--- src/rtl/lsu_pkg.sv ---
// Shared types for the load/store unit: size codes, FSM states and the
// registered request record.
package lsu_pkg;
   localparam int ADDR_W_DEF = 11;
   localparam int DEPTH_DEF  = 512;

   localparam logic [1:0] SZ_B = 2'b00;
   localparam logic [1:0] SZ_H = 2'b01;
   localparam logic [1:0] SZ_W = 2'b10;
   localparam logic [1:0] SZ_X = 2'b11;

   typedef enum logic [2:0] {IDLE, READ, DATA, MERGE, WRITE, DONE} state_t;

   // Only what the later states need: lane offset and the low half of store data.
   typedef struct packed {
      logic        we;
      logic [1:0]  size;
      logic        sign;
      logic [1:0]  lane;
      logic [15:0] wdata;
   } req_t;
endpackage

--- src/rtl/lsu_lane.sv ---
// Combinational byte-lane logic: load extract/extend and sub-word store merge.
module lsu_lane
   import lsu_pkg::*;
(
   input  logic [31:0] word,
   input  logic [15:0] wdata,
   input  logic [1:0]  lane,
   input  logic [1:0]  size,
   input  logic        sign,
   output logic [31:0] ldata,
   output logic [31:0] merged
);
   logic [7:0]  b;
   logic [15:0] h;

   always_comb begin
      b = word[7:0];
      case (lane)
         2'd0:    b = word[7:0];
         2'd1:    b = word[15:8];
         2'd2:    b = word[23:16];
         default: b = word[31:24];
      endcase
      h = lane[1] ? word[31:16] : word[15:0];

      case (size)
         SZ_B:    ldata = {{24{sign & b[7]}}, b};
         SZ_H:    ldata = {{16{sign & h[15]}}, h};
         default: ldata = word;
      endcase

      // Untouched bytes pass through bit-exact from the old word.
      merged = word;
      case (size)
         SZ_B: merged[{lane, 3'b000} +: 8] = wdata[7:0];
         SZ_H: begin
            if (lane[1]) merged[31:16] = wdata;
            else         merged[15:0]  = wdata;
         end
         default: merged = word;
      endcase
   end
endmodule

--- src/rtl/lsu.sv ---
// Load/store unit: one request at a time, RMW for sub-word stores against a
// byte-enable-less synchronous RAM; all outputs are registered.
module lsu
   import lsu_pkg::*;
#(
   parameter int ADDR_W = ADDR_W_DEF,
   parameter int DEPTH  = DEPTH_DEF
) (
   input  logic              clk,
   input  logic              rst,
   input  logic              req_valid,
   output logic              req_ready,
   input  logic              req_we,
   input  logic [1:0]        req_size,
   input  logic              req_sign,
   input  logic [31:0]       req_addr,
   input  logic [31:0]       req_wdata,
   output logic              resp_valid,
   output logic [31:0]       resp_rdata,
   output logic              resp_err,
   output logic              mem_en,
   output logic              mem_we,
   output logic [ADDR_W-3:0] mem_addr,
   output logic [31:0]       mem_wdata,
   input  logic [31:0]       mem_rdata
);
   localparam logic [31:0] LIMIT = 32'(DEPTH) << 2;

   state_t      state;
   req_t        rq;
   logic        req_err;
   logic        bad_align;
   logic        oor;
   logic [31:0] ld_val;
   logic [31:0] st_word;

   assign req_ready = (state == IDLE);

   assign bad_align = (req_size == SZ_H && req_addr[0]) ||
                      (req_size == SZ_W && req_addr[1:0] != 2'b00);
   // No aliasing: anything past the RAM is rejected rather than wrapped.
   assign oor       = (|req_addr[31:ADDR_W]) || (req_addr >= LIMIT);
   assign req_err   = bad_align || oor || (req_size == SZ_X);

   lsu_lane u_lane (
      .word   (mem_rdata),
      .wdata  (rq.wdata),
      .lane   (rq.lane),
      .size   (rq.size),
      .sign   (rq.sign),
      .ldata  (ld_val),
      .merged (st_word)
   );

   always_ff @(posedge clk or posedge rst) begin
      if (rst) begin
         state      <= IDLE;
         rq         <= '0;
         resp_valid <= 1'b0;
         resp_err   <= 1'b0;
         resp_rdata <= '0;
         mem_en     <= 1'b0;
         mem_we     <= 1'b0;
         mem_addr   <= '0;
         mem_wdata  <= '0;
      end else begin
         case (state)
            IDLE: if (req_valid) begin
               rq       <= '{we: req_we, size: req_size, sign: req_sign,
                             lane: req_addr[1:0], wdata: req_wdata[15:0]};
               mem_addr <= req_addr[ADDR_W-1:2];
               if (req_err) begin
                  state      <= DONE;
                  resp_valid <= 1'b1;
                  resp_err   <= 1'b1;
                  resp_rdata <= '0;
               end else if (!req_we || req_size != SZ_W) begin
                  state  <= READ;
                  mem_en <= 1'b1;
                  mem_we <= 1'b0;
               end else begin
                  state     <= WRITE;
                  mem_en    <= 1'b1;
                  mem_we    <= 1'b1;
                  mem_wdata <= req_wdata;
               end
            end
            READ: begin
               mem_en <= 1'b0;
               state  <= rq.we ? MERGE : DATA;
            end
            DATA: begin
               resp_rdata <= ld_val;
               resp_valid <= 1'b1;
               resp_err   <= 1'b0;
               state      <= DONE;
            end
            MERGE: begin
               mem_wdata <= st_word;
               mem_en    <= 1'b1;
               mem_we    <= 1'b1;
               state     <= WRITE;
            end
            WRITE: begin
               mem_en     <= 1'b0;
               mem_we     <= 1'b0;
               resp_valid <= 1'b1;
               resp_err   <= 1'b0;
               resp_rdata <= '0;
               state      <= DONE;
            end
            DONE: begin
               resp_valid <= 1'b0;
               resp_err   <= 1'b0;
               state      <= IDLE;
            end
            default: state <= IDLE;
         endcase
      end
   end
endmodule

--- config.mk ---
export PLATFORM = ihp-sg13g2
export DESIGN_NAME = lsu
export DESIGN_NICKNAME = d
export VERILOG_FILES = /design/src/rtl/lsu_pkg.sv /design/src/rtl/lsu_lane.sv /design/src/rtl/lsu.sv
export SDC_FILE = /design/constraint.sdc
export NUM_CORES = 1
export LEC_CHECK = 0
export BUFFER_PORTS_ARGS = -buffer_cell sg13g2_buf_2
export CAP_MARGIN = 15
export CORE_MARGIN = 22
export CORE_UTILIZATION = 40
export CTS_CLUSTER_SIZE = 6
export DETAILED_ROUTE_END_ITERATION = 8
export PLACE_DENSITY = 0.6
export SYNTH_ARGS = -nofsm -noshare
export SYNTH_HDL_FRONTEND = slang
export SYNTH_HIERARCHICAL = 1
export SYNTH_SLANG_ARGS = --single-unit
--- constraint.sdc ---
create_clock -name clk -period 3.6 [get_ports clk]
set_input_delay 1.08 -clock clk [delete_from_list [all_inputs] [get_ports clk]]
set_output_delay 1.08 -clock clk [all_outputs]
set_load 0.01 [all_outputs]
--- ihp-sg13g2_excerpts/config.mk ---
# From ihp-sg13g2/config.mk (excerpt)
# A value set with ?= is a default, which the design's own settings replace.
export DONT_USE_CELLS += \
sg13g2_lgcp_1 \
sg13g2_sighold \
sg13g2_slgcp_1 \
sg13g2_dfrbp_2
export IO_PLACER_V ?= Metal2
export IO_PLACER_H ?= Metal3
export MIN_ROUTING_LAYER    ?= Metal2
export MAX_ROUTING_LAYER    ?= Metal5
--- ihp-sg13g2_excerpts/tech.lef ---
# From ihp-sg13g2/lef/sg13g2_tech.lef (excerpt)
LAYER Metal2
  TYPE ROUTING ;
  DIRECTION VERTICAL ;
  PITCH 0.48 ;
  WIDTH 0.20 ;
END Metal2
LAYER Metal3
  TYPE ROUTING ;
  DIRECTION HORIZONTAL ;
  PITCH 0.42 ;
  WIDTH 0.20 ;
END Metal3
LAYER Metal4
  TYPE ROUTING ;
  DIRECTION VERTICAL ;
  PITCH 0.48 ;
  WIDTH 0.20 ;
END Metal4
LAYER Metal5
  TYPE ROUTING ;
  DIRECTION HORIZONTAL ;
  PITCH 0.42 ;
  WIDTH 0.20 ;
END Metal5
# From ihp-sg13g2/lef/sg13g2_stdcell.lef (excerpt)
SITE CoreSite
  CLASS CORE ;
  SIZE 0.48 BY 3.78 ;
END CoreSite
--- ihp-sg13g2_excerpts/setRC.tcl ---
# From ihp-sg13g2/setRC.tcl (excerpt)
# Resistance in kohm and capacitance in pF, per um of wire. Final timing uses extracted values instead.
set_layer_rc -layer Metal2 -resistance 2.53519E-03 -capacitance 1.69121E-04
set_layer_rc -layer Metal3 -resistance 1.54329E-03 -capacitance 1.82832E-04
set_layer_rc -layer Metal4 -resistance 6.31424E-04 -capacitance 1.66454E-04
set_layer_rc -layer Metal5 -resistance 6.84051E-04 -capacitance 8.57431E-05
set_wire_rc -signal -resistance 2.07259E-03 -capacitance 1.73072E-04
set_wire_rc -clock -resistance 2.48603E-03 -capacitance 1.44812E-04
--- ihp-sg13g2_excerpts/cells.lib ---
/* An excerpt, not the whole library; the values are those that the flow read. It holds, for a
   selection of cell families, the type with the most total area after synthesis of the first run.
   It also covers part of the worst setup path after synthesis of the first run. Delay tables are
   given for some arcs of that path. Of an arc's conditions, only those that set its delay on the
   path are kept. Other cells, attributes and tables are omitted. */
/* ihp-sg13g2/lib/sg13g2_stdcell_typ_1p20V_25C.lib */
library (sg13g2_stdcell_typ_1p20V_25C) {
  delay_model : table_lookup;
  capacitive_load_unit (1,pf);
  leakage_power_unit : "1pW";
  time_unit : "1ns";
  voltage_unit : "1V";
  nom_temperature : 25;
  nom_voltage : 1.2;
  operating_conditions (sg13g2_stdcell_typ_1p20V_25C) {
    process : 1;
    temperature : 25;
    voltage : 1.2;
  }
  lu_table_template (TIMING_DELAY_7x7ds1) {
    variable_1 : input_net_transition;
    variable_2 : total_output_net_capacitance;
  }
  cell (sg13g2_a21o_1) {
    area : 12.7008;
    cell_leakage_power : 158.296;
    pin (X) {
      direction : "output";
      function : "((A1*A2)+B1)";
    }
    pin (A1) {
      direction : "input";
      capacitance : 0.00271758;
    }
    pin (A2) {
      direction : "input";
      capacitance : 0.00280734;
    }
    pin (B1) {
      direction : "input";
      capacitance : 0.00263163;
    }
  }
  cell (sg13g2_buf_4) {
    area : 14.5152;
    pin (X) {
      direction : "output";
      function : "A";
      timing () {
        related_pin : "A";
        timing_sense : positive_unate;
        timing_type : combinational;
        cell_fall (TIMING_DELAY_7x7ds1) {
          index_1 ("0.0186, 0.0966, 0.174, 0.3294, 0.6408, 1.263, 2.5074");
          index_2 ("0.001, 0.0936, 0.156, 0.2592, 0.432, 0.72, 1.2");
          values ( \
            "0.0624446, 0.126646, 0.162059, 0.219971, 0.3164, 0.47678, 0.744084", \
            "0.0998451, 0.165055, 0.200625, 0.258456, 0.354944, 0.515315, 0.782426", \
            "0.124525, 0.191821, 0.227359, 0.285247, 0.381483, 0.541902, 0.809068", \
            "0.159644, 0.231784, 0.267445, 0.325087, 0.421314, 0.581694, 0.848629", \
            "0.206049, 0.287523, 0.324136, 0.381138, 0.476863, 0.636349, 0.903047", \
            "0.260422, 0.356317, 0.393672, 0.451581, 0.546171, 0.704788, 0.970741", \
            "0.316414, 0.433542, 0.476436, 0.536923, 0.632485, 0.792146, 1.05667" \
          );
        }
      }
    }
    pin (A) {
      direction : "input";
      capacitance : 0.00370215;
    }
  }
  cell (sg13g2_dfrbpq_1) {
    area : 48.9888;
    cell_leakage_power : 510.516;
    pin (Q) {
      direction : "output";
      function : "IQ";
    }
    pin (CLK) {
      direction : "input";
      capacitance : 0.00276968;
    }
    pin (D) {
      direction : "input";
      capacitance : 0.00141962;
    }
    pin (RESET_B) {
      direction : "input";
      capacitance : 0.00508666;
    }
    ff (IQ,IQN) {
      clear : "RESET_B'";
      clocked_on : "CLK";
      next_state : "D";
    }
  }
  cell (sg13g2_mux2_1) {
    area : 18.144;
    cell_leakage_power : 246.339;
    pin (X) {
      direction : "output";
      function : "(!S*A0)+(S*A1)";
      timing () {
        related_pin : "S";
        timing_sense : negative_unate;
        timing_type : combinational;
        when : "(A0 * !A1)";
        cell_rise (TIMING_DELAY_7x7ds1) {
          index_1 ("0.0186, 0.0966, 0.174, 0.3294, 0.6408, 1.263, 2.5074");
          index_2 ("0.001, 0.0234, 0.039, 0.0648, 0.108, 0.18, 0.3");
          values ( \
            "0.115562, 0.184804, 0.228487, 0.300162, 0.420002, 0.619189, 0.950864", \
            "0.148863, 0.218209, 0.261906, 0.333675, 0.453421, 0.652689, 0.984593", \
            "0.169573, 0.238893, 0.282511, 0.354227, 0.473924, 0.673092, 1.00505", \
            "0.198968, 0.268352, 0.312032, 0.383808, 0.503451, 0.702602, 1.03451", \
            "0.239616, 0.309238, 0.352924, 0.424786, 0.544443, 0.743686, 1.07545", \
            "0.291374, 0.361519, 0.405289, 0.477068, 0.596893, 0.796155, 1.12786", \
            "0.354329, 0.426147, 0.46997, 0.541779, 0.661602, 0.861093, 1.19323" \
          );
        }
      }
    }
    pin (A0) {
      direction : "input";
      capacitance : 0.00278055;
    }
    pin (A1) {
      direction : "input";
      capacitance : 0.00288461;
    }
    pin (S) {
      direction : "input";
      capacitance : 0.00505031;
    }
  }
  cell (sg13g2_nand4_1) {
    area : 10.8864;
    pin (Y) {
      direction : "output";
      function : "!(A*B*C*D)";
      timing () {
        related_pin : "C";
        timing_sense : negative_unate;
        timing_type : combinational;
        cell_fall (TIMING_DELAY_7x7ds1) {
          index_1 ("0.0186, 0.0966, 0.174, 0.3294, 0.6408, 1.263, 2.5074");
          index_2 ("0.001, 0.0234, 0.039, 0.0648, 0.108, 0.18, 0.3");
          values ( \
            "0.0791897, 0.257114, 0.379621, 0.581898, 0.920276, 1.48483, 2.42468", \
            "0.10484, 0.287102, 0.410026, 0.612881, 0.951772, 1.51633, 2.45636", \
            "0.122763, 0.31317, 0.436788, 0.639716, 0.978718, 1.5433, 2.48382", \
            "0.149237, 0.359991, 0.487556, 0.692292, 1.03187, 1.59691, 2.53813", \
            "0.184844, 0.43981, 0.57861, 0.793643, 1.13878, 1.70466, 2.64554", \
            "0.231357, 0.56474, 0.728882, 0.968928, 1.3381, 1.91894, 2.86522", \
            "0.305536, 0.750595, 0.96008, 1.24848, 1.67121, 2.30329, 3.28792" \
          );
        }
      }
    }
    pin (A) {
      direction : "input";
      capacitance : 0.00287103;
    }
    pin (B) {
      direction : "input";
      capacitance : 0.00301034;
    }
    pin (C) {
      direction : "input";
      capacitance : 0.00302907;
    }
    pin (D) {
      direction : "input";
      capacitance : 0.00299934;
    }
  }
}
The excerpt's cells in the synthesized netlist of the first run
instances and area
  cell              number  area of all instances (µm²)
  dfrbpq_1          102     4996.9
  mux2_1            118     2141.0
  a21o_1            49      622.3
  buf_4             2       29.0
  nand4_1           1       10.9
  other types (24)  308     2915.1
  total             580     10715.2

Cell delays on the worst setup path before layout of the first run
No wires, ideal clock.

start of the path
  path kind = in2reg
  arrival at the input port = 1.0800 ns

arcs
  cell     arc      transitions   slew at the input (ns)  fanout  output load (pF)  cell delay (ns)  arrival at the output (ns)
  nor4_2   A to Y   fall to rise  0.0000                  1       0.0031            0.1180           1.1980
  nand4_1  C to Y   rise to fall  0.0888                  3       0.0114            0.1864           1.3844
  nor4_2   B to Y   fall to rise  0.1646                  3       0.0100            0.2016           1.5860
  o21ai_1  A2 to Y  rise to fall  0.1531                  1       0.0036            0.0852           1.6713
  buf_4    A to X   fall to fall  0.0483                  5       0.0603            0.1180           1.7893
  buf_16   A to X   fall to fall  0.0600                  10      0.0500            0.0916           1.8809
  mux2_1   S to X   fall to rise  0.0266                  1       0.0014            0.1202           2.0012

at the end point
  data arrival time = 2.0012 ns
  data required time = 3.4818 ns
  slack = 1.4806 ns

==> impl_metrics.xml, run 1 <==
<?xml version="1.0" encoding="UTF-8"?>
<metrics>
  <group name="run_status">
    <metric name="status" unit="">finished, violations left</metric>
    <metric name="violations" unit="">max-fanout violations</metric>
  </group>
  <group name="timing">
    <metric name="timing.fmax" unit="MHz">419</metric>
    <metric name="slew-limit-headroom" unit="">0.781</metric>
    <metric name="worstMarginPinSlew" unit="ns">0.548</metric>
    <metric name="hold-worst-slack" unit="ns">0.308</metric>
    <metric name="report.final.slew_viol_count" unit="">0</metric>
    <metric name="drv_fanout" unit="">1</metric>
    <metric name="period_share" unit="">0.662</metric>
    <metric name="clock-skew-final" unit="ns">0.00537</metric>
    <metric name="layout_min_cycle_time" unit="ns">2.38</metric>
    <metric name="final_hold_viol_count" unit="">0</metric>
    <metric name="grt_setup_unrepaired" unit="">false</metric>
    <metric name="aggregate_negative_setup_slack" unit="ns">0</metric>
    <metric name="finalSetupViolations" unit="">0</metric>
  </group>
  <group name="setup_path">
    <metric name="cp_max_fo" unit="">8</metric>
    <metric name="reg2reg_to" unit="">mem_wdata[20]</metric>
    <metric name="cp_top_family" unit="">simple AND/OR/NAND/NOR gates</metric>
    <metric name="critical-path-max-stage-delay" unit="ns">0.40</metric>
    <metric name="buf_inv_on_cp" unit="">2</metric>
    <metric name="data_arrival_at_the_endpoint_of_the_critical_path" unit="ns">2.57</metric>
    <metric name="r2r_setup_slack" unit="ns">1.80</metric>
    <metric name="critical_path_required" unit="ns">3.78</metric>
    <metric name="reg2reg_depth" unit="">6</metric>
    <metric name="critical_path.reg2reg.startpoint" unit="">state[0]</metric>
    <metric name="critical_path.cell_chain" unit="">buf_2 &gt; nor4_2 &gt; nand4_1 &gt; or3_1 &gt; o21ai_1 &gt; buf_1 &gt; a21o_1</metric>
    <metric name="type_of_the_worst_setup_path" unit="">in2reg</metric>
    <metric name="critical_path.startpoint_type" unit="">primary input</metric>
    <metric name="endpoint_kind" unit="">flip-flop</metric>
    <metric name="critical_path.slowest_cell" unit="">sg13g2_o21ai_1</metric>
  </group>
  <group name="min_path">
    <metric name="timing.hold.worst.start" unit="">resp_rdata[28]</metric>
    <metric name="hold_path_depth" unit="">1</metric>
    <metric name="hp-class" unit="">reg2reg</metric>
    <metric name="hold_path_end" unit="">resp_rdata[28]</metric>
  </group>
  <group name="clock_network">
    <metric name="tritoncts_clock_tree" unit="">built</metric>
    <metric name="clock-sinks" unit="">102</metric>
    <metric name="cts-root-to-sink-buffers" unit="">2</metric>
    <metric name="postCtsSetupRepairBufs" unit="">0</metric>
    <metric name="post_cts_resized" unit="">0</metric>
    <metric name="cts.clk_slew.worst_paths" unit="ns">0.03</metric>
    <metric name="h-tree-depth" unit="">4</metric>
    <metric name="clk_root_buffer_cell" unit="">sg13g2_buf_8</metric>
    <metric name="numCtsBuffers" unit="">17</metric>
    <metric name="cts.hold.buffers_added" unit="">0</metric>
    <metric name="clk_latency" unit="ns">0.30</metric>
  </group>
  <group name="die">
    <metric name="die_width" unit="µm">208</metric>
    <metric name="dieHeight" unit="µm">208</metric>
    <metric name="effective_utilization_at_floorplan" unit="">0.404</metric>
    <metric name="dieArea" unit="µm²">43100</metric>
    <metric name="tap-cell-count" unit="">0</metric>
    <metric name="number_of_primary_i_o_pins" unit="">181</metric>
    <metric name="num_rows" unit="">43</metric>
    <metric name="core_area" unit="µm²">26500</metric>
  </group>
  <group name="synthesis">
    <metric name="synth_area" unit="µm²">10700</metric>
    <metric name="postSynthRegisterBits" unit="">102</metric>
    <metric name="postSynthAreaPerCell" unit="µm²">18.5</metric>
    <metric name="post_synth_inst_count" unit="">580</metric>
    <metric name="ys_seq_area_frac" unit="">0.466</metric>
    <metric name="post_synth_num_cell_types" unit="">29</metric>
    <metric name="syn_nets" unit="">683</metric>
    <metric name="ys_warnings" unit="">4</metric>
  </group>
  <group name="cells_and_area">
    <metric name="area_growth" unit="%">22.1</metric>
    <metric name="sequential_cell_area" unit="µm²">5000</metric>
    <metric name="antenna_cells" unit="">0</metric>
    <metric name="fill_cells" unit="">1522</metric>
    <metric name="multi_input_area" unit="µm²">5050</metric>
    <metric name="leading_cell_type_in_the_layout_fill_and_taps_excluded" unit="">sg13g2_buf_2</metric>
    <metric name="layout.cells.most_common_list" unit="">sg13g2_buf_2 (183), sg13g2_mux2_1 (118), sg13g2_dfrbpq_1 (102)</metric>
    <metric name="num-nets-final" unit="">907</metric>
    <metric name="stdcell_count" unit="">812</metric>
    <metric name="post_route_cells_drive_above_1_share" unit="">0.255</metric>
  </group>
  <group name="drt">
    <metric name="drt-total-wl" unit="mm">27.3</metric>
    <metric name="wire_length_on_metal4" unit="µm">805</metric>
    <metric name="route.antenna.remaining_nets" unit="">0</metric>
    <metric name="routed_via_density" unit="">6.07</metric>
    <metric name="wl_metal2" unit="mm">13.2</metric>
    <metric name="number_of_violations_reported_at_the_end_of_detailed_routing_iteration_0" unit="">223</metric>
    <metric name="wl_metal3" unit="mm">13.2</metric>
    <metric name="route.vias.total" unit="">4932</metric>
    <metric name="drt-pass1-iter-count" unit="">4</metric>
    <metric name="wire_per_inst" unit="µm">33.6</metric>
    <metric name="drc_errors" unit="">0</metric>
  </group>
  <group name="place">
    <metric name="dp.cells" unit="">785</metric>
    <metric name="detailedPlacementHpwl" unit="mm">23.1</metric>
    <metric name="finalWeightedCongestion" unit="">0.639</metric>
    <metric name="place.port_buffers" unit="">180</metric>
  </group>
  <group name="power">
    <metric name="vdd.ir_drop.worst" unit="mV">3.41</metric>
    <metric name="power.static_leakage" unit="nW">929</metric>
    <metric name="power_density" unit="nW/µm²">410</metric>
  </group>
  <group name="global_route">
    <metric name="grt_overflow" unit="">0</metric>
    <metric name="grt_start_max_net_pins" unit="">17</metric>
    <metric name="grtUsagemetal4" unit="">0.00240</metric>
    <metric name="via_count_of_the_first_global_routing_pass" unit="">5234</metric>
    <metric name="use_metal2" unit="">0.201</metric>
    <metric name="grt.busiest_layer" unit="">Metal2</metric>
    <metric name="all_layer_gr_usage" unit="">0.0856</metric>
    <metric name="grt_antenna_before_repair" unit="">0</metric>
    <metric name="metal3_usage" unit="">0.145</metric>
    <metric name="global_route_wire_length_before_repair" unit="mm">40.3</metric>
  </group>
  <group name="flow_run">
    <metric name="max_cap_violations" unit="">0</metric>
  </group>
</metrics>
## worst reg2reg max path, stage delays in order (launching register included)
cell,delay (ns)
sg13g2_dfrbpq_1,0.26
sg13g2_nand3b_1,0.44
sg13g2_buf_1,0.28
sg13g2_buf_1,0.21
sg13g2_buf_1,0.21
sg13g2_mux2_1,0.17
sg13g2_mux2_1,0.11
## logic make-up after synthesis
kind of cell | Yosys count | share of synthesized area
compound gates | 139 | 0.140
buf+inv | 64 | 0.0627
flops | 102 | 0.466
mux | 119 | 0.203
simple gates | 156 | 0.128
## worst max path at each step
stage	start	endpoint	slack [ns]	cells past startpoint
6_report	req_addr[11]	resp_rdata[17]	1.22	7
2_1_floorplan	rst	mem_addr[0]	0.56	1
3_3_place_gp	req_addr[11]	resp_rdata[18]	0.97	7
3_5_place_dp	req_addr[11]	resp_rdata[24]	0.91	7
5_1_grt	req_addr[25]	resp_rdata[17]	1.13	7
4_1_cts	req_addr[11]	resp_rdata[24]	1.23	7
## registers in the layout, summed over array words and instances (netlist names)
name	cells
resp_err	1
mem_wdata	32
mem_we	1
resp_valid	1
mem_addr	9
resp_rdata	32
mem_en	1
state	3
rq	22
## stage by stage
stage	worst slack [ns]	area [µm²]	utilization	total power, mW
4_1_cts	1.23	13100	0.493	5.42
2_1_floorplan	0.557	10700	-	3.77
3_3_place_gp	0.972	12300	0.463	4.35
6_report	1.22	13100	0.493	5.37
3_5_place_dp	0.908	12300	0.463	4.39
5_1_grt	1.13	13100	0.493	5.67
## per-layer routing
layer / part of all wire / vias up
Metal5: 0 / -
Metal4: 0.029 / 0
Metal3: 0.49 / 127
Metal2: 0.49 / 2231
Metal1: - / 2574
## where the power goes
part           internal (mW)  switching [mW]
combinational          0.935           0.948
sequential              2.24           0.232
clock                  0.674           0.338
## Yosys cell counts
cell,number,area [µm²]
sg13g2_buf_4,2,29.0
sg13g2_buf_16,4,181
sg13g2_nand3_1,5,45.4
sg13g2_nand2b_1,5,45.4
sg13g2_buf_8,4,94.3
sg13g2_or3_1,1,12.7
sg13g2_nor2_1,25,181
sg13g2_mux2_1,118,2140
sg13g2_nor3_1,4,36.3
sg13g2_buf_2,10,90.7
sg13g2_nand4_1,1,10.9
sg13g2_a221oi_1,4,58.1
sg13g2_nor4_2,4,87.1
sg13g2_mux4_1,1,38.1
sg13g2_a21oi_2,2,29.0
sg13g2_a22oi_1,16,174
sg13g2_nor4_1,1,10.9
sg13g2_nor2b_1,23,209
sg13g2_a21o_1,49,622
sg13g2_nand3b_1,4,50.8
sg13g2_buf_1,20,145
sg13g2_and2_1,34,308
sg13g2_a21oi_1,23,209
sg13g2_nand2_2,1,10.9
sg13g2_dfrbpq_1,102,5000
sg13g2_nand2_1,46,334
sg13g2_and3_1,2,25.4
sg13g2_o21ai_1,45,408
sg13g2_inv_1,24,131
## area by class of cell
class	count	area share
multi-input combinational	414	0.386
timing repair buffer	245	0.161
clock buffer	17	0.0572
clock inverter	10	0.00416
sequential	102	0.382
inverter	24	0.00998
Note: power is estimated with default switching activity, not from simulation.
==> run 2: changes to the inputs <==
- clock period: 3.6 -> 2.4 ns (I/O delays scaled with it)
==> run 2 against run 1 <==
The flow still finishes with violations (max-fanout violations). Count of clock-buffer cells in the layout stayed put. Sequential power increased by 50%. Core utilization up 0.27 points. Non-clock buffer count increased by 5. Combinational power grew 53%. Sequential share of layout area shrank 0.21 points. Register-to-register slack got worse by 1.1 ns. Clock power rose by 51%. Critical path depth decreased by 2. Clock skew increased by 0.020 ns. Flip-flop and latch count stayed put.
==> impl_metrics.xml, run 2 (synthesis gave the netlist of run 1 again) <==
<?xml version="1.0" encoding="UTF-8"?>
<metrics>
  <group name="global_route">
    <metric name="grt_antenna_before_repair" unit="">0</metric>
    <metric name="grt_start_max_net_pins" unit="">17</metric>
    <metric name="grt_overflow" unit="">0</metric>
    <metric name="via_count_of_the_first_global_routing_pass" unit="">5269</metric>
    <metric name="global_route_wire_length_before_repair" unit="mm">39.6</metric>
    <metric name="all_layer_gr_usage" unit="">0.0846</metric>
  </group>
  <group name="die">
    <metric name="effective_utilization_at_floorplan" unit="">0.404</metric>
    <metric name="die_width" unit="µm">208</metric>
    <metric name="dieHeight" unit="µm">208</metric>
    <metric name="number_of_primary_i_o_pins" unit="">181</metric>
    <metric name="tap-cell-count" unit="">0</metric>
    <metric name="num_rows" unit="">43</metric>
    <metric name="dieArea" unit="µm²">43100</metric>
    <metric name="core_area" unit="µm²">26500</metric>
  </group>
  <group name="setup_path">
    <metric name="critical_path.startpoint_type" unit="">flip-flop</metric>
    <metric name="reg2reg_depth" unit="">9</metric>
    <metric name="r2r_setup_slack" unit="ns">0.73</metric>
    <metric name="cp_max_fo" unit="">8</metric>
    <metric name="data_arrival_at_the_endpoint_of_the_critical_path" unit="ns">1.14</metric>
    <metric name="reg2reg_to" unit="">mem_wdata[27]</metric>
    <metric name="critical_path.reg2reg.startpoint" unit="">rq[17]</metric>
    <metric name="critical_path_required" unit="ns">1.68</metric>
    <metric name="endpoint_kind" unit="">output port</metric>
    <metric name="type_of_the_worst_setup_path" unit="">reg2out</metric>
  </group>
  <group name="timing">
    <metric name="layout_min_cycle_time" unit="ns">1.86</metric>
    <metric name="clock-skew-final" unit="ns">0.0249</metric>
    <metric name="aggregate_negative_setup_slack" unit="ns">0</metric>
    <metric name="finalSetupViolations" unit="">0</metric>
    <metric name="worstMarginPinSlew" unit="ns">0.566</metric>
    <metric name="grt_setup_unrepaired" unit="">false</metric>
    <metric name="drv_fanout" unit="">1</metric>
    <metric name="slew-limit-headroom" unit="">0.774</metric>
    <metric name="timing.fmax" unit="MHz">537</metric>
    <metric name="report.final.slew_viol_count" unit="">0</metric>
    <metric name="final_hold_viol_count" unit="">0</metric>
    <metric name="hold-worst-slack" unit="ns">0.294</metric>
    <metric name="period_share" unit="">0.775</metric>
  </group>
  <group name="drt">
    <metric name="wl_metal2" unit="mm">13.6</metric>
    <metric name="wire_length_on_metal4" unit="µm">282</metric>
    <metric name="wire_per_inst" unit="µm">33.5</metric>
    <metric name="drt-pass1-iter-count" unit="">4</metric>
    <metric name="routed_via_density" unit="">5.97</metric>
    <metric name="drt-total-wl" unit="mm">27.4</metric>
    <metric name="wl_metal3" unit="mm">13.5</metric>
    <metric name="route.vias.total" unit="">4879</metric>
    <metric name="drc_errors" unit="">0</metric>
    <metric name="number_of_violations_reported_at_the_end_of_detailed_routing_iteration_0" unit="">191</metric>
    <metric name="route.antenna.remaining_nets" unit="">0</metric>
  </group>
  <group name="cells_and_area">
    <metric name="antenna_cells" unit="">0</metric>
    <metric name="layout.cells.most_common_list" unit="">sg13g2_buf_2 (185), sg13g2_mux2_1 (118), sg13g2_dfrbpq_1 (102)</metric>
    <metric name="sequential_cell_area" unit="µm²">5000</metric>
    <metric name="stdcell_count" unit="">817</metric>
    <metric name="post_route_cells_drive_above_1_share" unit="">0.262</metric>
    <metric name="largest_registers" unit="">mem_wdata x32, resp_rdata x32, rq x22</metric>
    <metric name="multi_input_area" unit="µm²">5050</metric>
    <metric name="leading_cell_type_in_the_layout_fill_and_taps_excluded" unit="">sg13g2_buf_2</metric>
    <metric name="num-nets-final" unit="">912</metric>
    <metric name="finish.instance_area" unit="µm²">13200</metric>
    <metric name="area_growth" unit="%">22.8</metric>
    <metric name="fill_cells" unit="">1553</metric>
  </group>
  <group name="clock_network">
    <metric name="clk_root_buffer_cell" unit="">sg13g2_buf_8</metric>
    <metric name="postCtsSetupRepairBufs" unit="">0</metric>
    <metric name="cts.hold.buffers_added" unit="">0</metric>
    <metric name="tritoncts_clock_tree" unit="">built</metric>
    <metric name="clock-sinks" unit="">102</metric>
    <metric name="numCtsBuffers" unit="">17</metric>
    <metric name="post_cts_resized" unit="">0</metric>
    <metric name="h-tree-depth" unit="">4</metric>
    <metric name="clk_latency" unit="ns">0.32</metric>
    <metric name="cts.clk_slew.worst_paths" unit="ns">0.03</metric>
    <metric name="cts-root-to-sink-buffers" unit="">2</metric>
  </group>
  <group name="min_path">
    <metric name="hold_path_depth" unit="">2</metric>
    <metric name="hold_path_end" unit="">resp_valid</metric>
    <metric name="hp-class" unit="">reg2reg</metric>
    <metric name="timing.hold.worst.start" unit="">resp_valid</metric>
  </group>
  <group name="power">
    <metric name="vdd.ir_drop.worst" unit="mV">9.87</metric>
    <metric name="power" unit="mW">8.09</metric>
    <metric name="power_density" unit="nW/µm²">615</metric>
    <metric name="power.static_leakage" unit="nW">919</metric>
  </group>
  <group name="place">
    <metric name="detailedPlacementHpwl" unit="mm">23.3</metric>
    <metric name="detailed_place.area" unit="µm²">12400</metric>
    <metric name="place.port_buffers" unit="">180</metric>
    <metric name="finalWeightedCongestion" unit="">0.628</metric>
    <metric name="dp.cells" unit="">790</metric>
  </group>
  <group name="flow_run">
    <metric name="max_cap_violations" unit="">0</metric>
  </group>
  <group name="run_status">
    <metric name="status" unit="">finished, violations left</metric>
    <metric name="violations" unit="">max-fanout violations</metric>
  </group>
</metrics>
==> run 2: worst max-delay path by stage <==
stage                  from        endpoint  slack, ns  cells after the start
2_1_floorplan           rst     mem_addr[0]       0.58                      1
3_3_place_gp   req_addr[11]   resp_rdata[2]       0.27                      8
3_5_place_dp   req_addr[16]  resp_rdata[17]       0.22                      8
4_1_cts        req_addr[16]  resp_rdata[17]       0.56                      8
5_1_grt        req_addr[16]      resp_valid       0.49                      8
6_report           state[1]       req_ready       0.54                      5
==> run 2: cell type report <==
cell class              instances  area share
multi-input cells             414       0.384
flip-flops and latches        102       0.380
repair buffers                250       0.166
clock buffers                  17      0.0569
inverters                      24      0.0101
clock inverters                10     0.00414
==> run 2: critical path, cell delays in order (launching register included) <==
cell	delay (ns)
sg13g2_dfrbpq_1	0.20
sg13g2_buf_1	0.15
sg13g2_nor2_1	0.14
sg13g2_nand2b_1	0.17
sg13g2_inv_1	0.08
sg13g2_buf_2	0.10
==> run 2: per-layer routing <==
layer   share of wire  global-route usage  up-vias
Metal1              -                   -     2571
Metal2           0.50               0.196     2239
Metal3           0.49               0.147       69
Metal4          0.010            0.000417        0
Metal5              0                   0        -
==> run 2: report_power, final <==
part           internal [mW]  switching (mW)
logic                   1.43            1.44
clock network           1.01           0.512
registers               3.36           0.341
total                   5.80            2.29
==> run 2: stage by stage <==
step            util  setup slack, ns
5_1_grt        0.496            0.485
3_5_place_dp   0.466            0.224
6_report       0.496            0.539
3_3_place_gp   0.466            0.267
2_1_floorplan      -            0.580
4_1_cts        0.496            0.559
==> run 3: changes to the inputs <==
- ABC_AREA: default -> 1
- PLACE_DENSITY: 0.6 -> 0.59
- clock period: 2.4 -> 1.9 ns (I/O delays scaled with it)
==> run 3 against run 2 <==
The run still ends with max-fanout violations unresolved. Flip-flop and latch count is the same. Setup slack lost 0.23 ns. Count of clock-buffer cells in the layout is the same. First-iteration DRC count grew 35%. Synthesized cell count grew 43%.
==> impl_metrics.xml, run 3 <==
<?xml version="1.0" encoding="UTF-8"?>
<metrics>
  <group name="drt">
    <metric name="drt-pass1-iter-count" unit="">4</metric>
    <metric name="wl_metal2" unit="mm">14.4</metric>
    <metric name="drt-total-wl" unit="mm">29.4</metric>
    <metric name="wl_metal3" unit="mm">13.8</metric>
    <metric name="wire_per_inst" unit="µm">27.1</metric>
    <metric name="number_of_violations_reported_at_the_end_of_detailed_routing_iteration_0" unit="">257</metric>
    <metric name="route.antenna.remaining_nets" unit="">0</metric>
    <metric name="drc_errors" unit="">0</metric>
    <metric name="route.vias.total" unit="">6151</metric>
    <metric name="wire_length_on_metal4" unit="mm">1.25</metric>
    <metric name="routed_via_density" unit="">5.66</metric>
  </group>
  <group name="clock_network">
    <metric name="tritoncts_clock_tree" unit="">built</metric>
    <metric name="h-tree-depth" unit="">4</metric>
    <metric name="clock-sinks" unit="">102</metric>
    <metric name="post_cts_resized" unit="">0</metric>
    <metric name="numCtsBuffers" unit="">17</metric>
    <metric name="clk_root_buffer_cell" unit="">sg13g2_buf_8</metric>
    <metric name="postCtsSetupRepairBufs" unit="">0</metric>
    <metric name="cts-root-to-sink-buffers" unit="">2</metric>
    <metric name="cts.clk_slew.worst_paths" unit="ns">0.03</metric>
    <metric name="cts.hold.buffers_added" unit="">0</metric>
    <metric name="clk_latency" unit="ns">0.31</metric>
  </group>
  <group name="timing">
    <metric name="drv_fanout" unit="">1</metric>
    <metric name="period_share" unit="">0.840</metric>
    <metric name="timing.fmax" unit="MHz">627</metric>
    <metric name="clock-skew-final" unit="ns">0.0167</metric>
    <metric name="final_hold_viol_count" unit="">0</metric>
    <metric name="finalSetupViolations" unit="">0</metric>
    <metric name="worstMarginPinSlew" unit="ns">0.452</metric>
    <metric name="layout_min_cycle_time" unit="ns">1.60</metric>
    <metric name="slew-limit-headroom" unit="">0.820</metric>
    <metric name="aggregate_negative_setup_slack" unit="ns">0</metric>
    <metric name="report.final.slew_viol_count" unit="">0</metric>
    <metric name="grt_setup_unrepaired" unit="">false</metric>
  </group>
  <group name="global_route">
    <metric name="via_count_of_the_first_global_routing_pass" unit="">6377</metric>
    <metric name="grt_overflow" unit="">0</metric>
    <metric name="all_layer_gr_usage" unit="">0.0871</metric>
    <metric name="global_route_wire_length_before_repair" unit="mm">43.8</metric>
    <metric name="grt_antenna_before_repair" unit="">0</metric>
    <metric name="grt_start_max_net_pins" unit="">17</metric>
  </group>
  <group name="synthesis">
    <metric name="synth.area.top_cells" unit="">sg13g2_dfrbpq_1 (44%), sg13g2_nand2_1 (14%), sg13g2_o21ai_1 (7.7%)</metric>
    <metric name="syn_nets" unit="">935</metric>
    <metric name="postSynthAreaPerCell" unit="µm²">13.7</metric>
    <metric name="post_synth_num_cell_types" unit="">27</metric>
    <metric name="synth_area" unit="µm²">11400</metric>
    <metric name="largest_family_of_logic_cells_by_synthesized_area" unit="">simple AND/OR/NAND/NOR gates</metric>
    <metric name="postSynthRegisterBits" unit="">102</metric>
    <metric name="ys_flop_type" unit="">sg13g2_dfrbpq_1</metric>
    <metric name="synth_simple_gate_area_frac" unit="">0.283</metric>
    <metric name="yosys.area_share.xor_xnor" unit="">0</metric>
    <metric name="ys_seq_area_frac" unit="">0.438</metric>
    <metric name="post_synth_inst_count" unit="">832</metric>
    <metric name="netlist_top_cells_count" unit="">sg13g2_nand2_1 (219), sg13g2_dfrbpq_1 (102), sg13g2_o21ai_1 (97), sg13g2_inv_1 (93), sg13g2_nand3_1 (83)</metric>
    <metric name="area_fraction_in_compound_gates_after_synthesis" unit="">0.117</metric>
    <metric name="synth.mux.area_fraction" unit="">0.0668</metric>
    <metric name="yosysMostFrequentCell" unit="">sg13g2_nand2_1</metric>
    <metric name="ys_warnings" unit="">4</metric>
    <metric name="yosysTopAreaCell" unit="">sg13g2_dfrbpq_1</metric>
    <metric name="synth_top_area_frac" unit="">0.438</metric>
  </group>
  <group name="cells_and_area">
    <metric name="leading_cell_type_in_the_layout_fill_and_taps_excluded" unit="">sg13g2_nand2_1</metric>
    <metric name="stdcell_count" unit="">1086</metric>
    <metric name="area_growth" unit="%">23.3</metric>
    <metric name="post_route_cells_drive_above_1_share" unit="">0.238</metric>
    <metric name="num-nets-final" unit="">1181</metric>
    <metric name="antenna_cells" unit="">0</metric>
    <metric name="layout.cells.most_common_list" unit="">sg13g2_nand2_1 (219), sg13g2_buf_2 (188), sg13g2_inv_1 (102), sg13g2_dfrbpq_1 (102), sg13g2_o21ai_1 (97)</metric>
    <metric name="largest_registers" unit="">mem_wdata x32, resp_rdata x32, rq x22</metric>
    <metric name="finish.instance_area" unit="µm²">14100</metric>
  </group>
  <group name="power">
    <metric name="vdd.ir_drop.worst" unit="mV">10.3</metric>
    <metric name="power.static_leakage" unit="nW">945</metric>
    <metric name="power_density" unit="nW/µm²">762</metric>
  </group>
  <group name="setup_path">
    <metric name="cp_max_fo" unit="">8</metric>
    <metric name="critical_path.cell_chain" unit="">nor2_2 &gt; inv_2 &gt; o21ai_1 &gt; buf_1 &gt; a21oi_1 &gt; o21ai_1 &gt; mux2_1 &gt; nand3_1 &gt; nand2_1</metric>
    <metric name="buf_inv_on_cp" unit="">2</metric>
    <metric name="endpoint_kind" unit="">flip-flop</metric>
    <metric name="data_arrival_at_the_endpoint_of_the_critical_path" unit="ns">1.78</metric>
    <metric name="critical_path.slowest_cell" unit="">sg13g2_o21ai_1</metric>
    <metric name="path_common_cell" unit="">sg13g2_o21ai_1</metric>
    <metric name="critical_path_required" unit="ns">2.09</metric>
    <metric name="critical-path-max-stage-delay" unit="ns">0.36</metric>
    <metric name="cp_top_family" unit="">compound AO/OA/AOI/OAI gates</metric>
    <metric name="type_of_the_worst_setup_path" unit="">reg2reg</metric>
    <metric name="critical_path.startpoint_type" unit="">flip-flop</metric>
  </group>
  <group name="place">
    <metric name="dp.cells" unit="">1059</metric>
    <metric name="detailed_place.area" unit="µm²">13300</metric>
    <metric name="place.port_buffers" unit="">180</metric>
    <metric name="finalWeightedCongestion" unit="">0.564</metric>
    <metric name="detailedPlacementHpwl" unit="mm">24.6</metric>
  </group>
  <group name="die">
    <metric name="dieHeight" unit="µm">213</metric>
    <metric name="effective_utilization_at_floorplan" unit="">0.407</metric>
    <metric name="core_area" unit="µm²">28000</metric>
    <metric name="dieArea" unit="µm²">45300</metric>
    <metric name="tap-cell-count" unit="">0</metric>
    <metric name="die_width" unit="µm">213</metric>
    <metric name="number_of_primary_i_o_pins" unit="">181</metric>
    <metric name="num_rows" unit="">44</metric>
  </group>
  <group name="min_path">
    <metric name="hp-class" unit="">reg2reg</metric>
  </group>
  <group name="run_status">
    <metric name="status" unit="">finished, violations left</metric>
    <metric name="violations" unit="">max-fanout violations</metric>
  </group>
  <group name="flow_run">
    <metric name="max_cap_violations" unit="">0</metric>
  </group>
</metrics>
-- run 3: changes by cell type in the layout (fill, tap and decap cells not counted), moves of 9 or more --
cell	previous run	this run
sg13g2_buf_1	61	84
sg13g2_nand3_1	5	83
sg13g2_a21o_1	49	0
sg13g2_a21oi_1	23	32
sg13g2_nor2_1	25	36
sg13g2_nor2b_1	23	5
sg13g2_inv_1	33	102
sg13g2_nand2_1	46	219
sg13g2_nand2_2	1	39
sg13g2_o21ai_1	45	97
sg13g2_and2_1	34	1
sg13g2_mux2_1	118	42
-- run 3: stage by stage --
stage / total power [mW] / hold slack, ns / worst slack, ns / util
after detailed placement: 8.86 / 0.277 / 0.170 / 0.473
after global routing: 11.5 / 0.301 / 0.219 / 0.502
after floorplan: 7.38 / 0.267 / 0.230 / -
after CTS: 10.8 / 0.286 / 0.316 / 0.502
final: 10.7 / 0.284 / 0.304 / 0.502
after global placement: 8.85 / 0.275 / 0.177 / 0.473
-- run 3: metal layers --
| metal | vias to the layer above | GRT usage | share of wire |
|---|---|---|---|
| Metal1 | 3275 | - | - |
| Metal2 | 2736 | 0.205 | 0.49 |
| Metal3 | 140 | 0.147 | 0.47 |
| Metal4 | 0 | 0.00237 | 0.043 |
| Metal5 | - | 0 | 0 |
-- run 3: path summary, 6_finish.rpt --
| path | start | endpoint | slack, ns | cells after the start |
|---|---|---|---|---|
| max | rq[20] | mem_wdata[2] | 0.30 | 9 |
| min reg2reg | mem_wdata[31] | mem_wdata[31] | 0.28 | 2 |
| max in group asynchronous | rst | rq[16] | 0.90 | 4 |
| max reg2reg | rq[20] | mem_wdata[2] | 0.30 | 9 |
| min in group asynchronous | rst | mem_wdata[6] | 0.53 | 2 |
| min | mem_wdata[31] | mem_wdata[31] | 0.28 | 2 |
-- run 3: power by group --
| group | internal [mW] | switching (mW) | total [mW] |
|---|---|---|---|
| registers | 4.25 | 0.416 | 4.67 |
| logic | 1.67 | 2.46 | 4.13 |
| clock network | 1.28 | 0.649 | 1.93 |
| total | 7.20 | 3.53 | 10.7 |
-- run 3: cell families (layout without fill, tap and decap cells) --
logic type | count (synthesis) | count (layout)
AO/OA/AOI/OAI | 144 | 144
buffers and inverters | 147 | 401
AND/OR/NAND/NOR | 397 | 397
flip-flops | 102 | 102
multiplexers | 42 | 42
-- run 3: area by class of cell --
cell class | instances | area, µm²
Timing Repair Buffer | 277 | 2400
Sequential cell | 102 | 5000
Clock inverter | 10 | 54.4
Fill cell | 1726 | 14000
Multi-Input combinational cell | 583 | 5330
Inverter | 97 | 544
Clock buffer | 17 | 749
-- run 3: tightest hold or removal path: cells and delay by family (launching register included) --
kind	cells	cell delay, ns
DFF	1	0.18
and+or+nand+nor	2	0.07
